## src/rtl/wb_port_scheduler.sv

```systemverilog
`default_nettype none
// ============================================================================
// Module      : wb_port_scheduler
// Description : Issue-stage write-back slot scheduler with RegDst select and
//               RAW / WAW / write-port hazard stalls.
// Revision    : 1.0 - initial release
// ============================================================================
module wb_port_scheduler #(
    parameter int ADDR_W  = 5,
    parameter int MAX_LAT = 4,
    parameter int LAT_W   = 3,
    parameter int CNT_W   = 16
) (
    input  logic              clk_i,
    input  logic              rst_i,
    input  logic              flush_i,
    input  logic              issue_valid_i,
    output logic              issue_ready_o,
    input  logic [ADDR_W-1:0] issue_rs_i,
    input  logic [ADDR_W-1:0] issue_rt_i,
    input  logic [ADDR_W-1:0] issue_rd_i,
    input  logic              issue_use_rs_i,
    input  logic              issue_use_rt_i,
    input  logic              issue_regdst_i,
    input  logic              issue_regwrite_i,
    input  logic [LAT_W-1:0]  issue_lat_i,
    output logic [ADDR_W-1:0] dest_o,
    output logic              wb_valid_o,
    output logic [ADDR_W-1:0] wb_dest_o,
    output logic              busy_o,
    output logic [CNT_W-1:0]  stall_cnt_o
);

    localparam logic [LAT_W-1:0] c_max_lat = LAT_W'(MAX_LAT);

    logic [MAX_LAT-1:0] r_slot_valid;
    logic [ADDR_W-1:0]  r_slot_dest [MAX_LAT];
    logic [MAX_LAT-1:0] w_nxt_valid;
    logic [ADDR_W-1:0]  w_nxt_dest  [MAX_LAT];
    logic [LAT_W-1:0]   w_leff;
    logic               w_eff_write;
    logic               w_raw;
    logic               w_waw;
    logic               w_struct;
    logic               w_accept;
    logic [CNT_W-1:0]   r_stall_cnt;

    always_comb begin
        if (issue_lat_i == '0) begin
            w_leff = LAT_W'(1);
        end else if (issue_lat_i > c_max_lat) begin
            w_leff = c_max_lat;
        end else begin
            w_leff = issue_lat_i;
        end
    end

    assign dest_o      = issue_regdst_i ? issue_rd_i : issue_rt_i;
    assign w_eff_write = issue_regwrite_i && (dest_o != '0);

    // Slot 0 is written this cycle and forwarded by the register file, so only
    // slots 1..MAX_LAT-1 can block issue.
    always_comb begin
        w_raw    = 1'b0;
        w_waw    = 1'b0;
        w_struct = 1'b0;
        for (int k = 1; k < MAX_LAT; k++) begin
            if (r_slot_valid[k]) begin
                if (issue_use_rs_i && (issue_rs_i != '0) && (issue_rs_i == r_slot_dest[k])) begin
                    w_raw = 1'b1;
                end
                if (issue_use_rt_i && (issue_rt_i != '0) && (issue_rt_i == r_slot_dest[k])) begin
                    w_raw = 1'b1;
                end
                if (w_eff_write && (dest_o == r_slot_dest[k])) begin
                    w_waw = 1'b1;
                end
                if (w_eff_write && (w_leff == LAT_W'(k))) begin
                    w_struct = 1'b1;
                end
            end
        end
    end

    assign issue_ready_o = !flush_i && !w_raw && !w_waw && !w_struct;
    assign w_accept      = issue_valid_i && issue_ready_o;

    // Invalid slots always carry dest 0, so shifting dest unconditionally is safe.
    always_comb begin
        w_nxt_valid = '0;
        for (int k = 0; k < MAX_LAT; k++) begin
            w_nxt_dest[k] = '0;
        end
        for (int k = 0; k < MAX_LAT - 1; k++) begin
            w_nxt_valid[k] = r_slot_valid[k+1];
            w_nxt_dest[k]  = r_slot_dest[k+1];
        end
        if (w_accept && w_eff_write) begin
            for (int k = 0; k < MAX_LAT; k++) begin
                if (w_leff == LAT_W'(k + 1)) begin
                    w_nxt_valid[k] = 1'b1;
                    w_nxt_dest[k]  = dest_o;
                end
            end
        end
        if (flush_i) begin
            w_nxt_valid = '0;
            for (int k = 0; k < MAX_LAT; k++) begin
                w_nxt_dest[k] = '0;
            end
        end
    end

    always_ff @(posedge clk_i or negedge rst_i) begin
        if (!rst_i) begin
            r_slot_valid <= '0;
            for (int k = 0; k < MAX_LAT; k++) begin
                r_slot_dest[k] <= '0;
            end
        end else begin
            r_slot_valid <= w_nxt_valid;
            for (int k = 0; k < MAX_LAT; k++) begin
                r_slot_dest[k] <= w_nxt_dest[k];
            end
        end
    end

    always_ff @(posedge clk_i or negedge rst_i) begin
        if (!rst_i) begin
            r_stall_cnt <= '0;
        end else if (issue_valid_i && !issue_ready_o && (r_stall_cnt != '1)) begin
            r_stall_cnt <= r_stall_cnt + CNT_W'(1);
        end
    end

    assign wb_valid_o  = r_slot_valid[0];
    assign wb_dest_o   = r_slot_dest[0];
    assign busy_o      = |r_slot_valid;
    assign stall_cnt_o = r_stall_cnt;

endmodule
`default_nettype wire

```

## config.mk

```make
export PLATFORM = ihp-sg13g2
export DESIGN_NAME = wb_port_scheduler
export DESIGN_NICKNAME = d
export VERILOG_FILES = /design/src/rtl/wb_port_scheduler.sv
export SDC_FILE = /design/constraint.sdc
export NUM_CORES = 1
export LEC_CHECK = 0
export BUFFER_PORTS_ARGS = -buffer_cell sg13g2_buf_1
export CORE_MARGIN = 30
export CORE_UTILIZATION = 61
export CTS_CLUSTER_SIZE = 7
export DETAILED_ROUTE_END_ITERATION = 6
export HOLD_SLACK_MARGIN = 0.1
export PLACE_DENSITY = 0.88
export SLEW_MARGIN = 15
export SYNTH_ARGS = -nofsm -noshare
export SYNTH_HDL_FRONTEND = slang
export SYNTH_SLANG_ARGS = --single-unit
```

## constraint.sdc

```tcl
create_clock -name clk_i -period 4.55 [get_ports clk_i]
set_input_delay 0.455 -clock clk_i [delete_from_list [all_inputs] [get_ports clk_i]]
set_output_delay 0.455 -clock clk_i [all_outputs]
set_load 0.01 [all_outputs]
```

## ihp-sg13g2_excerpts/config.mk

```make
# Excerpt of ihp-sg13g2/config.mk
# A value set with ?= is a default, which the design's own settings replace.
export DONT_USE_CELLS += \
sg13g2_lgcp_1 \
sg13g2_sighold \
sg13g2_slgcp_1 \
sg13g2_dfrbp_2
export IO_PLACER_V ?= Metal2
export IO_PLACER_H ?= Metal3
export MIN_ROUTING_LAYER    ?= Metal2
export MAX_ROUTING_LAYER    ?= Metal5
```

## ihp-sg13g2_excerpts/tech.lef

```lef
# Excerpt of ihp-sg13g2/lef/sg13g2_tech.lef
LAYER Metal1
  TYPE ROUTING ;
  DIRECTION HORIZONTAL ;
  PITCH 0.42 ;
  WIDTH 0.16 ;
END Metal1
LAYER Metal2
  TYPE ROUTING ;
  DIRECTION VERTICAL ;
  PITCH 0.48 ;
  WIDTH 0.20 ;
END Metal2
LAYER Metal3
  TYPE ROUTING ;
  DIRECTION HORIZONTAL ;
  PITCH 0.42 ;
  WIDTH 0.20 ;
END Metal3
LAYER Metal4
  TYPE ROUTING ;
  DIRECTION VERTICAL ;
  PITCH 0.48 ;
  WIDTH 0.20 ;
END Metal4
LAYER Metal5
  TYPE ROUTING ;
  DIRECTION HORIZONTAL ;
  PITCH 0.42 ;
  WIDTH 0.20 ;
END Metal5
# Excerpt of ihp-sg13g2/lef/sg13g2_stdcell.lef
SITE CoreSite
  CLASS CORE ;
  SIZE 0.48 BY 3.78 ;
END CoreSite
```

## ihp-sg13g2_excerpts/setRC.tcl

```tcl
# Excerpt of ihp-sg13g2/setRC.tcl
# kohm/um and pF/um, for estimates until the routed wires are extracted.
set_layer_rc -layer Metal2 -resistance 2.53519E-03 -capacitance 1.69121E-04
set_layer_rc -layer Metal3 -resistance 1.54329E-03 -capacitance 1.82832E-04
set_layer_rc -layer Metal4 -resistance 6.31424E-04 -capacitance 1.66454E-04
set_layer_rc -layer Metal5 -resistance 6.84051E-04 -capacitance 8.57431E-05
set_wire_rc -signal -resistance 2.07259E-03 -capacitance 1.73072E-04
set_wire_rc -clock -resistance 2.48603E-03 -capacitance 1.44812E-04
```

## ihp-sg13g2_excerpts/cells.lib

```liberty
/* Parts of the Liberty data used for synthesis and timing (excerpt, values as in the source).
   Cells: for some kinds of gate, the type with the most total area after synthesis of the first
   run. Some cells of the worst setup path after layout of the first run are included. Delay tables
   are given for some arcs of that path. Everything else is left out. */
/* ihp-sg13g2/lib/sg13g2_stdcell_typ_1p20V_25C.lib */
library (sg13g2_stdcell_typ_1p20V_25C) {
  delay_model : table_lookup;
  capacitive_load_unit (1,pf);
  leakage_power_unit : "1pW";
  time_unit : "1ns";
  voltage_unit : "1V";
  nom_temperature : 25;
  nom_voltage : 1.2;
  operating_conditions (sg13g2_stdcell_typ_1p20V_25C) {
    process : 1;
    temperature : 25;
    voltage : 1.2;
  }
  lu_table_template (TIMING_DELAY_7x7ds1) {
    variable_1 : input_net_transition;
    variable_2 : total_output_net_capacitance;
  }
  cell (sg13g2_dfrbpq_1) {
    area : 48.9888;
    cell_leakage_power : 510.516;
    pin (Q) {
      direction : "output";
      function : "IQ";
      max_capacitance : 0.3;
    }
    pin (CLK) {
      direction : "input";
      capacitance : 0.00276968;
    }
    pin (D) {
      direction : "input";
      capacitance : 0.00141962;
    }
    pin (RESET_B) {
      direction : "input";
      capacitance : 0.00508666;
    }
    ff (IQ,IQN) {
      clear : "RESET_B'";
      clocked_on : "CLK";
      next_state : "D";
    }
  }
  cell (sg13g2_inv_1) {
    area : 5.4432;
    pin (Y) {
      direction : "output";
      function : "!(A)";
      max_capacitance : 0.3;
      timing () {
        related_pin : "A";
        timing_sense : negative_unate;
        timing_type : combinational;
        cell_rise (TIMING_DELAY_7x7ds1) {
          index_1 ("0.0186, 0.0966, 0.174, 0.3294, 0.6408, 1.263, 2.5074");
          index_2 ("0.001, 0.0234, 0.039, 0.0648, 0.108, 0.18, 0.3");
          values ( \
            "0.0205647, 0.0848969, 0.128137, 0.199515, 0.318905, 0.518173, 0.849492", \
            "0.0398334, 0.127379, 0.172342, 0.243951, 0.363448, 0.563548, 0.894211", \
            "0.0494593, 0.16103, 0.211237, 0.285953, 0.405855, 0.604919, 0.93662", \
            "0.06145, 0.213087, 0.276414, 0.363301, 0.491278, 0.693125, 1.02497", \
            "0.0755205, 0.288689, 0.374069, 0.487653, 0.64212, 0.86334, 1.20383", \
            "0.0904964, 0.386189, 0.508826, 0.663145, 0.869187, 1.1435, 1.52963", \
            "0.103076, 0.507299, 0.680755, 0.904929, 1.19043, 1.56201, 2.05537" \
          );
        }
      }
    }
    pin (A) {
      direction : "input";
      capacitance : 0.00286745;
    }
  }
  cell (sg13g2_mux2_1) {
    area : 18.144;
    cell_leakage_power : 246.339;
    pin (X) {
      direction : "output";
      function : "(!S*A0)+(S*A1)";
      max_capacitance : 0.3;
    }
    pin (A0) {
      direction : "input";
      capacitance : 0.00278055;
    }
    pin (A1) {
      direction : "input";
      capacitance : 0.00288461;
    }
    pin (S) {
      direction : "input";
      capacitance : 0.00505031;
    }
  }
  cell (sg13g2_nand4_1) {
    area : 10.8864;
    cell_leakage_power : 91.5718;
    pin (Y) {
      direction : "output";
      function : "!(A*B*C*D)";
      max_capacitance : 0.3;
    }
    pin (A) {
      direction : "input";
      capacitance : 0.00287103;
    }
    pin (B) {
      direction : "input";
      capacitance : 0.00301034;
    }
    pin (C) {
      direction : "input";
      capacitance : 0.00302907;
    }
    pin (D) {
      direction : "input";
      capacitance : 0.00299934;
    }
  }
  cell (sg13g2_nor2b_1) {
    area : 9.072;
    cell_leakage_power : 130.258;
    pin (Y) {
      direction : "output";
      function : "!(A+!B_N)";
      max_capacitance : 0.3;
    }
    pin (A) {
      direction : "input";
      capacitance : 0.00292348;
    }
    pin (B_N) {
      direction : "input";
      capacitance : 0.00226593;
    }
  }
  cell (sg13g2_o21ai_1) {
    area : 9.072;
    pin (Y) {
      direction : "output";
      function : "!((A1+A2)*B1)";
      max_capacitance : 0.3;
      timing () {
        related_pin : "A2";
        timing_sense : negative_unate;
        timing_type : combinational;
        cell_rise (TIMING_DELAY_7x7ds1) {
          index_1 ("0.0186, 0.0966, 0.174, 0.3294, 0.6408, 1.263, 2.5074");
          index_2 ("0.001, 0.0234, 0.039, 0.0648, 0.108, 0.18, 0.3");
          values ( \
            "0.0584838, 0.216364, 0.323736, 0.501108, 0.797254, 1.29094, 2.11355", \
            "0.0878974, 0.251992, 0.359716, 0.537206, 0.834034, 1.32767, 2.1505", \
            "0.108542, 0.286795, 0.394957, 0.572486, 0.869307, 1.3633, 2.186", \
            "0.138326, 0.351492, 0.466028, 0.646014, 0.942668, 1.43697, 2.25916", \
            "0.182284, 0.454787, 0.590403, 0.787454, 1.09313, 1.58775, 2.4096", \
            "0.246029, 0.602823, 0.773941, 1.01491, 1.36082, 1.8818, 2.7062", \
            "0.341258, 0.812032, 1.03885, 1.34698, 1.78162, 2.39048, 3.28783" \
          );
        }
      }
    }
    pin (A1) {
      direction : "input";
      capacitance : 0.00337155;
    }
    pin (A2) {
      direction : "input";
      capacitance : 0.0033406;
    }
    pin (B1) {
      direction : "input";
      capacitance : 0.00320963;
    }
  }
  cell (sg13g2_or2_2) {
    area : 10.8864;
    pin (X) {
      direction : "output";
      function : "(A+B)";
      max_capacitance : 0.6;
      timing () {
        related_pin : "B";
        timing_sense : positive_unate;
        timing_type : combinational;
        cell_fall (TIMING_DELAY_7x7ds1) {
          index_1 ("0.0186, 0.0966, 0.174, 0.3294, 0.6408, 1.263, 2.5074");
          index_2 ("0.001, 0.0468, 0.078, 0.1296, 0.216, 0.36, 0.6");
          values ( \
            "0.114227, 0.192783, 0.230313, 0.28951, 0.386192, 0.54599, 0.811806", \
            "0.148559, 0.22736, 0.2652, 0.324328, 0.421035, 0.580968, 0.846809", \
            "0.176515, 0.256731, 0.294816, 0.354135, 0.450781, 0.610824, 0.877017", \
            "0.219867, 0.303475, 0.341551, 0.401037, 0.49833, 0.658425, 0.924494", \
            "0.281916, 0.373075, 0.412187, 0.471538, 0.568074, 0.727133, 0.992667", \
            "0.362226, 0.467193, 0.507956, 0.569765, 0.664745, 0.82299, 1.08894", \
            "0.469712, 0.595083, 0.641605, 0.70499, 0.803048, 0.961606, 1.22599" \
          );
        }
      }
    }
    pin (A) {
      direction : "input";
      capacitance : 0.00245609;
    }
    pin (B) {
      direction : "input";
      capacitance : 0.00228363;
    }
  }
  cell (sg13g2_xnor2_1) {
    area : 14.5152;
    cell_leakage_power : 194.767;
    pin (Y) {
      direction : "output";
      function : "!(A^B)";
      max_capacitance : 0.3;
    }
    pin (A) {
      direction : "input";
      capacitance : 0.00562179;
    }
    pin (B) {
      direction : "input";
      capacitance : 0.00508831;
    }
  }
}
```

Cells and area after synthesis of the first run, for the excerpt's cell types
{"cell_type": "dfrbpq_1", "n": 40, "area_um2": 1959.6}
{"cell_type": "xnor2_1", "n": 35, "area_um2": 508.0}
{"cell_type": "mux2_1", "n": 19, "area_um2": 344.7}
{"cell_type": "nor2b_1", "n": 25, "area_um2": 226.8}
{"cell_type": "nand4_1", "n": 11, "area_um2": 119.8}
{"cell_type": "inv_1", "n": 15, "area_um2": 81.6}
{"cell_type": "o21ai_1", "n": 7, "area_um2": 63.5}
{"cell_type": "or2_2", "n": 1, "area_um2": 10.9}
{"cell_type": "other types (24)", "n": 113, "area_um2": 1347.9}
{"cell_type": "total", "n": 266, "area_um2": 4662.9}

Cell delays on the worst setup path of the routed design of the first run
Loads are pin plus wire capacitance. Wire resistance can move a delay away from a plain table lookup.
{"block": "layout_path_start", "path_kind": "in2out", "input_arrival_ns": 0.4550}
{"cell_type": "buf_1", "arc": "A->X", "edges": "rise->rise", "input_wire_delay_ns": 0.0000, "input_transition_ns": 0.0001, "fanout": 7, "output_load_pF": 0.0382, "cell_delay_ns": 0.1484}
{"cell_type": "mux2_1", "arc": "S->X", "edges": "rise->fall", "input_wire_delay_ns": 0.0002, "input_transition_ns": 0.1609, "fanout": 7, "output_load_pF": 0.0456, "cell_delay_ns": 0.3063}
{"cell_type": "or2_2", "arc": "B->X", "edges": "fall->fall", "input_wire_delay_ns": 0.0009, "input_transition_ns": 0.1538, "fanout": 4, "output_load_pF": 0.0166, "cell_delay_ns": 0.1963}
{"cell_type": "o21ai_1", "arc": "A2->Y", "edges": "fall->rise", "input_wire_delay_ns": 0.0002, "input_transition_ns": 0.0539, "fanout": 1, "output_load_pF": 0.0050, "cell_delay_ns": 0.1002}
{"cell_type": "a21oi_1", "arc": "A2->Y", "edges": "rise->fall", "input_wire_delay_ns": 0.0000, "input_transition_ns": 0.0949, "fanout": 1, "output_load_pF": 0.0071, "cell_delay_ns": 0.0998}
{"cell_type": "nor4_2", "arc": "B->Y", "edges": "fall->rise", "input_wire_delay_ns": 0.0000, "input_transition_ns": 0.0746, "fanout": 2, "output_load_pF": 0.0091, "cell_delay_ns": 0.1732}
{"cell_type": "o21ai_1", "arc": "B1->Y", "edges": "rise->fall", "input_wire_delay_ns": 0.0001, "input_transition_ns": 0.1366, "fanout": 5, "output_load_pF": 0.0166, "cell_delay_ns": 0.1444}
{"cell_type": "inv_1", "arc": "A->Y", "edges": "fall->rise", "input_wire_delay_ns": 0.0002, "input_transition_ns": 0.1245, "fanout": 1, "output_load_pF": 0.0031, "cell_delay_ns": 0.0522}
{"cell_type": "buf_1", "arc": "A->X", "edges": "rise->rise", "input_wire_delay_ns": 0.0000, "input_transition_ns": 0.0404, "fanout": 1, "output_load_pF": 0.0168, "cell_delay_ns": 0.1054}
{"block": "layout_capture", "arrival_time_ns": 1.7834, "required_ns": 4.0950, "setup_slack_ns": 2.3116}

==> parameters.txt, run 1 <==
Parameter                              Value

Yosys
  Synth top cells by count ... 40 x sg13g2_dfrbpq_1, 35 x sg13g2_xnor2_1, 25 x sg13g2_nor2b_1
  Top cells by area in the synthesized netlist ... sg13g2_dfrbpq_1 42%, sg13g2_xnor2_1 11%, sg13g2_mux2_1 7.4%
  Number of instances in the synthesized netlist ... 266
  Syn avg cell area ... 17.5 sq um
  Yosys top cell area share ... 42.0%
  Library cell occupying the most area in the post-synthesis netlist ... sg13g2_dfrbpq_1
  Syn Nets ... 292
  Count of synthesis-stage warnings from yosys ... 1
  Post-synthesis sequential area ratio ... about 42%
  Cell variety after synth ... 32
  Most used standard cell by instance count after synthesis ... sg13g2_dfrbpq_1
  Number of synthesized register bits ... 40
  Primary FF master, synth ... sg13g2_dfrbpq_1
  Syn Std Cell Area ... roughly 0.0047 sq mm

Route
  Count of vias placed by the detailed router ... 2076
  DRC violations left ... 0
  First DRT Iteration DRCs ... 157
  DR vias/cell ... around 6.4
  TritonRoute pass-1 iters ... 4
  Detailed-route wire length per cell ... about 29 um
  Detail Route Antenna Nets ... 0
  Total Routed Length ... 9260 um

Setup path
  Kind of start point of the critical path ... input port
  Worst endpoint required time ... 4.09 ns
  Flop-to-flop setup slack ... 2.73 ns
  Data arrival time of the critical path ... 1.78 ns
  Critical Setup Path Class ... in -> out
  Endpoint of the lowest-slack register-to-register path ... r_slot_dest[13]
  Crit. End Element ... primary output
  Cells on worst reg2reg path ... 8
  Worst-path maximum fanout ... 7
  Worst flop-to-flop path startpoint ... r_slot_dest[6]

Floorplanning
  Core Footprint ... 0.00755 sq mm
  Site Rows ... 23
  Vert. Die Dim ... 147 um
  Total I/O pin count ... 55
  Die ar. ... 0.0217 sq mm
  Number of tap cells added at floorplan ... 0
  Initial Utilization ... 61.7%
  Width of the die ... 147 um

Flow run
  Total of max-cap violations ... 0

Timing
  Final hold viol count ... 0
  Transition time at the pin with the least slew margin ... 0.452 ns
  Setup Viol. Count Final ... 0
  Maximum clock rate ... 447 MHz
  Worst Clk Skew ... ~0.006 ns
  Final cycle utilization of the critical path ... between 40% and 50%
  Tmin final ... 2.24 ns
  RSZ-0062 raised after global routing ... false
  Setup TNS ... 0 ns
  Number of max-slew violations in the final report ... 0
  Max-Slew Margin vs Limit ... between 80% and 90%
  Max-fanout violation count ... 0

Placement
  Quantity of I/O buffers inserted on ports ... 54
  Dpl hpwl ... 7520 um
  Placer congestion estimate ... roughly 0.5

Clock network
  CTS H-Tree Depth ... 3
  Number of buffers created by CTS ... 9
  Clock root buffer ... sg13g2_buf_4
  Cts repair resizes ... 0
  Post-CTS clock slew at the launch and capture registers of the worst setup and hold paths ... approximately 0.04 ns
  Insertion delay to the later sink of the worst-skew pair ... 0.23 ns
  Count of clock tree sinks ... 40
  TritonCTS clock tree ... done
  Max Buffers Root-to-Sink ... 2
  Setup Buffers After CTS ... 0
  Cts-stage hold buffer count ... 0

Status
  Result of the run ... complete, no violations

Power
  Total power per unit cell area ... 155 mW/mm^2
  Worst-case vdd ir drop ... 1.92 mV
  Lkg Pwr ... roughly 180 nW

Cells and area
  Number of diodes ... 0
  Post-layout net count ... ~350
  Final Util ... about 67%
  Share of layout cells above drive strength 1 ... 6.81%
  Synth-to-layout area growth ... 7.98%

Worst hold path
  Hold_sp ... stall_cnt_o[5]
  Worst Hold Depth ... 1
  Worst Hold Path EP ... stall_cnt_o[5]
  Hold Path Class ... reg -> reg

Global routing
  Number of antenna violations at the first check in global routing ... 0
  Via count of the first global-routing pass ... 2120
  First-pass GRT wire length ... 14300 um
  Total gr overflow ... 0
  Pin count of the biggest net entering global routing ... 9
  Global-route usage over all layers ... roughly 5.9%
-- routing by layer --
| layer | up-vias | wire [um] | share of wire (%) | track usage [%] |
|---|---|---|---|---|
| Metal4 | 0 | 398 | 4.3 | 0 |
| Metal3 | 82 | 3710 | 40 | 8.37 |
| Metal1 | 1057 | - | - | - |
| Metal2 | 937 | 5150 | 56 | 16.3 |
| Metal5 | - | 0 | 0 | 0 |
-- power breakdown --
group          internal (mW)  switching, mW  total, mW
Clock                 0.0724         0.0752      0.148
Sequential             0.510         0.0202      0.531
Combinational         0.0456         0.0554      0.101
-- cell families after synthesis --
logic type | after synthesis | share of synthesized area, %
simple gates | 96 | 20.5
xor+xnor | 52 | 16.2
flops | 40 | 42.0
buf+inv | 32 | 6.69
compound gates | 24 | 5.87
mux | 22 | 8.68
-- registers in the layout, summed over array words and instances, names as in the netlist --
signal        flops
wb_dest_o         5
r_slot_dest      15
stall_cnt_o      16
r_slot_valid      4
-- final cells by class --
| type | instances | area (sq um) |
|---|---|---|
| inverters | 15 | 81.6 |
| fillers | 363 | 2520 |
| multi-input cells | 194 | 2390 |
| flip-flops and latches | 40 | 1960 |
| repair buffers | 65 | 472 |
| clock buffers | 9 | 131 |
-- stage by stage --
stage / power [mW] / instance area, sq um / setup WS [ns] / cells / hold slack, ns
final: 0.779 / 5030 / 2.31 / 323 / 0.302
after CTS: 0.782 / 5030 / 2.33 / 323 / 0.297
after detailed placement: 0.637 / 4900 / 2.13 / 314 / 0.286
after floorplan: 0.595 / 4660 / 2.53 / 266 / 0.290
after global placement: 0.632 / 4900 / 2.21 / 314 / 0.279
after global routing: 0.805 / 5030 / 2.14 / 323 / 0.315
-- how the worst max path moves through the flow --
stage / startpoint / endpoint / cells past startpoint
2_1_floorplan: issue_regdst_i / issue_ready_o / 11
3_3_place_gp: issue_regdst_i / r_slot_dest[12] / 9
3_5_place_dp: issue_regdst_i / r_slot_dest[13] / 9
4_1_cts: issue_regdst_i / issue_ready_o / 9
5_1_grt: issue_rt_i[2] / issue_ready_o / 9
6_report: issue_regdst_i / issue_ready_o / 9
-- layout by cell type (no fill, tap or decap), types with 3 or more instances in the layout --
cell and instances:
sg13g2_nand2_1 8, sg13g2_a221oi_1 7, sg13g2_xnor2_1 35, sg13g2_and4_1 7, sg13g2_xor2_1 17, sg13g2_mux2_1 19, sg13g2_a21oi_1 4, sg13g2_and3_2 3
sg13g2_buf_1 65, sg13g2_dfrbpq_1 40, sg13g2_nand3_1 9, sg13g2_nor3_1 5, sg13g2_nor2_1 8, sg13g2_buf_4 9, sg13g2_inv_1 15, sg13g2_and2_1 3
sg13g2_o21ai_1 7, sg13g2_or2_1 6, sg13g2_mux2_2 3, sg13g2_a22oi_1 4, sg13g2_nand4_1 11, sg13g2_nor2b_1 25
-- worst max-delay path, cell delays in order --
cell and delay [ns]:
sg13g2_buf_1 0.15, sg13g2_mux2_1 0.31, sg13g2_or2_2 0.20, sg13g2_o21ai_1 0.10, sg13g2_a21oi_1 0.10, sg13g2_nor4_2 0.17, sg13g2_o21ai_1 0.14, sg13g2_inv_1 0.05
sg13g2_buf_1 0.11
(Power assumes the default switching activity.)
==> run 2: changes to the inputs <==
CORE_UTILIZATION = 56   (was 61)
PLACE_DENSITY = 0.81   (was 0.88)
clock period = 2.2 ns   (was 4.55 ns; I/O delays follow)
==> run 2 against run 1 <==
  * Combinational power rose by 110%
  * Sequential share of layout area down 0.40 points
  * Wire length increased by 1.1%
  * Die area grew 5.2%
  * First-iteration DRC count shrank 31%
  * Critical path depth rose by 1
  * Register-to-register slack lost 2.2 ns
  * Critical path type unchanged
  * Largest cell class unchanged
  * Highest routed layer unchanged
==> parameters.txt, run 2 (synthesis gave the netlist of run 1 again) <==
Parameter                              Value

Clock network
  Insertion delay to the later sink of the worst-skew pair ... 0.22 ns (about the same)
  Max Buffers Root-to-Sink ... 2 (unchanged)
  Setup Buffers After CTS ... 0 (unchanged)
  Clock root buffer ... sg13g2_buf_4
  CTS H-Tree Depth ... 3 (unchanged)
  Number of buffers created by CTS ... 9 (unchanged)
  Cts repair resizes ... 0 (unchanged)
  Count of clock tree sinks ... 40 (unchanged)
  Cts-stage hold buffer count ... 0 (unchanged)
  TritonCTS clock tree ... done
  Post-CTS clock slew at the launch and capture registers of the worst setup and hold paths ... 0.04 ns (about the same)

Placement
  Dpl hpwl ... 7750 um (+3.1%)
  Placer congestion estimate ... 0.504 (-0.92%)
  Quantity of I/O buffers inserted on ports ... 54 (unchanged)

Worst hold path
  Worst Hold Path EP ... r_slot_valid[2]
  Hold Path Class ... in -> reg
  Worst Hold Depth ... 2 (+1)
  Hold_sp ... flush_i

Global routing
  First-pass GRT wire length ... 14500 um (+0.85%)
  Number of antenna violations at the first check in global routing ... 0 (unchanged)
  Total gr overflow ... 0 (unchanged)
  Global-route usage over all layers ... 5.63% (-0.29 points)
  Pin count of the biggest net entering global routing ... 9 (unchanged)
  Via count of the first global-routing pass ... 2090 (-1.4%)

Floorplanning
  Number of tap cells added at floorplan ... 0 (unchanged)
  Width of the die ... 151 um (+2.6%)
  Initial Utilization ... 56.7% (-5.1 points)
  Site Rows ... 24 (+4.3%)
  Die ar. ... 0.0229 sq mm (+5.2%)
  Vert. Die Dim ... 151 um (+2.6%)
  Total I/O pin count ... 55 (unchanged)
  Core Footprint ... 0.00823 sq mm (+9.0%)

Timing
  Worst Clk Skew ... 0.00406 ns (-0.00203 ns)
  Tmin final ... around 2 ns
  Setup Viol. Count Final ... 0 (unchanged)
  Setup TNS ... 0 ns (unchanged)
  Max-Slew Margin vs Limit ... 87.9% (+6.0 points)
  RSZ-0062 raised after global routing ... false
  Transition time at the pin with the least slew margin ... 0.303 ns (-0.149 ns)
  Final hold viol count ... 0 (unchanged)
  Maximum clock rate ... 500 MHz
  Post-Route Hold Slack ... 0.251 ns (-0.0507 ns)
  Number of max-slew violations in the final report ... 0 (unchanged)
  Max-fanout violation count ... 0 (unchanged)
  Final cycle utilization of the critical path ... between 90% and 100%

Status
  Result of the run ... complete, no violations

Power
  Total power per unit cell area ... 315 mW/mm^2 (+100%)
  Overall power consumption ... 1.60 mW (+110%)
  Worst-case vdd ir drop ... 6.95 mV (+260%)
  Lkg Pwr ... 215 nW (+17%)

Cells and area
  Flip-flop count of the largest register after layout ... 16 (unchanged)
  Share of layout cells above drive strength 1 ... 7.67% (+0.86 points)
  Number of diodes ... 0 (unchanged)
  Synth-to-layout area growth ... 9.11%
  Post-layout net count ... 354 (+0.85%)
  Most common cell after layout, fill and taps aside ... sg13g2_buf_1
  Leading cell types in the layout, fill and taps excluded ... 65 x sg13g2_buf_1, 40 x sg13g2_dfrbpq_1, 35 x sg13g2_xnor2_1, 25 x sg13g2_nor2b_1, 19 x sg13g2_mux2_1
  Final-layout fill cell count ... 452 (+25%)

Route
  DR vias/cell ... 6.27 (-2.5%)
  TritonRoute pass-1 iters ... 4 (unchanged)
  Total Routed Length ... 9370 um (+1.1%)
  First DRT Iteration DRCs ... 108 (-31%)
  DRC violations left ... 0 (unchanged)
  Detailed-route wire length per cell ... 28.7 um (+0.21%)
  Count of vias placed by the detailed router ... 2043 (-1.6%)
  Detail Route Antenna Nets ... 0 (unchanged)

Setup path
  Crit. End Element ... primary output
  Worst-path maximum fanout ... 7 (unchanged)
  Worst endpoint required time ... 1.98 ns (-2.11 ns)
  Endpoint of the lowest-slack register-to-register path ... stall_cnt_o[9]
  Worst flop-to-flop path startpoint ... r_slot_dest[10]
  Flop-to-flop setup slack ... 0.50 ns (-2.23 ns)
  Data arrival time of the critical path ... 1.78 ns (about the same)
  Critical Setup Path Class ... in -> out
  Cells on worst reg2reg path ... 9 (+1)
  Kind of start point of the critical path ... input port

Flow run
  Total of max-cap violations ... 0 (unchanged)
## run 2: cell types whose count changed in the layout (fill, tap and decap cells not counted), sizes merged
cell / previous run / this run
buf: 74 / 77
## run 2: worst max-delay path by stage
| stage | depth (start not counted) | startpoint | slack, ns | to |
|---|---|---|---|---|
| finish | 10 | issue_rt_i[2] | 0.20 | issue_ready_o |
| global route | 10 | issue_rt_i[2] | 0.03 | issue_ready_o |
| CTS | 10 | issue_regdst_i | 0.22 | issue_ready_o |
| detailed placement | 11 | issue_regdst_i | 0.12 | stall_cnt_o[9] |
| global placement | 10 | issue_rt_i[2] | 0.19 | r_slot_dest[12] |
| floorplan | 11 | issue_regdst_i | 0.56 | r_slot_dest[10] |
## run 2: through the flow
| stage | area, sq um | util, % | setup slack [ns] | cells |
|---|---|---|---|---|
| 6_report | 5090 | 61.8 | 0.200 | 326 |
| 5_1_grt | 5090 | 61.8 | 0.0340 | 326 |
| 4_1_cts | 5090 | 61.8 | 0.222 | 326 |
| 3_5_place_dp | 4960 | 60.2 | 0.125 | 317 |
| 3_3_place_gp | 4960 | 60.2 | 0.192 | 317 |
| 2_1_floorplan | 4660 | - | 0.560 | 266 |
## run 2: cell type report
class	count	area [sq um]	area share, %
timing repair buffer	68	524	10.3
sequential	40	1960	38.5
inverter	15	81.6	1.60
clock buffer	9	131	2.57
multi-input combinational	194	2390	47.0
## run 2: metal layers
metal | global-route usage, % | vias to the layer above | routed length, um
Metal1 | - | 1065 | -
Metal2 | 16.1 | 912 | 5470
Metal3 | 7.46 | 66 | 3540
Metal4 | 0 | 0 | 348
Metal5 | 0 | - | 0
## run 2: critical path: stages
cell and delay [ns]:
sg13g2_buf_1 0.12, sg13g2_nor3_1 0.27, sg13g2_a22oi_1 0.26, sg13g2_o21ai_1 0.14, sg13g2_a21oi_1 0.10, sg13g2_nor4_2 0.19, sg13g2_o21ai_1 0.20, sg13g2_buf_4 0.15
sg13g2_inv_1 0.03, sg13g2_buf_1 0.09
## run 2: where the power goes
group / internal, mW / total, mW / switching (mW)
registers: 1.06 / 1.09 / 0.0382
logic: 0.0978 / 0.211 / 0.113
clock network: 0.150 / 0.298 / 0.148
total: 1.30 / 1.60 / 0.299
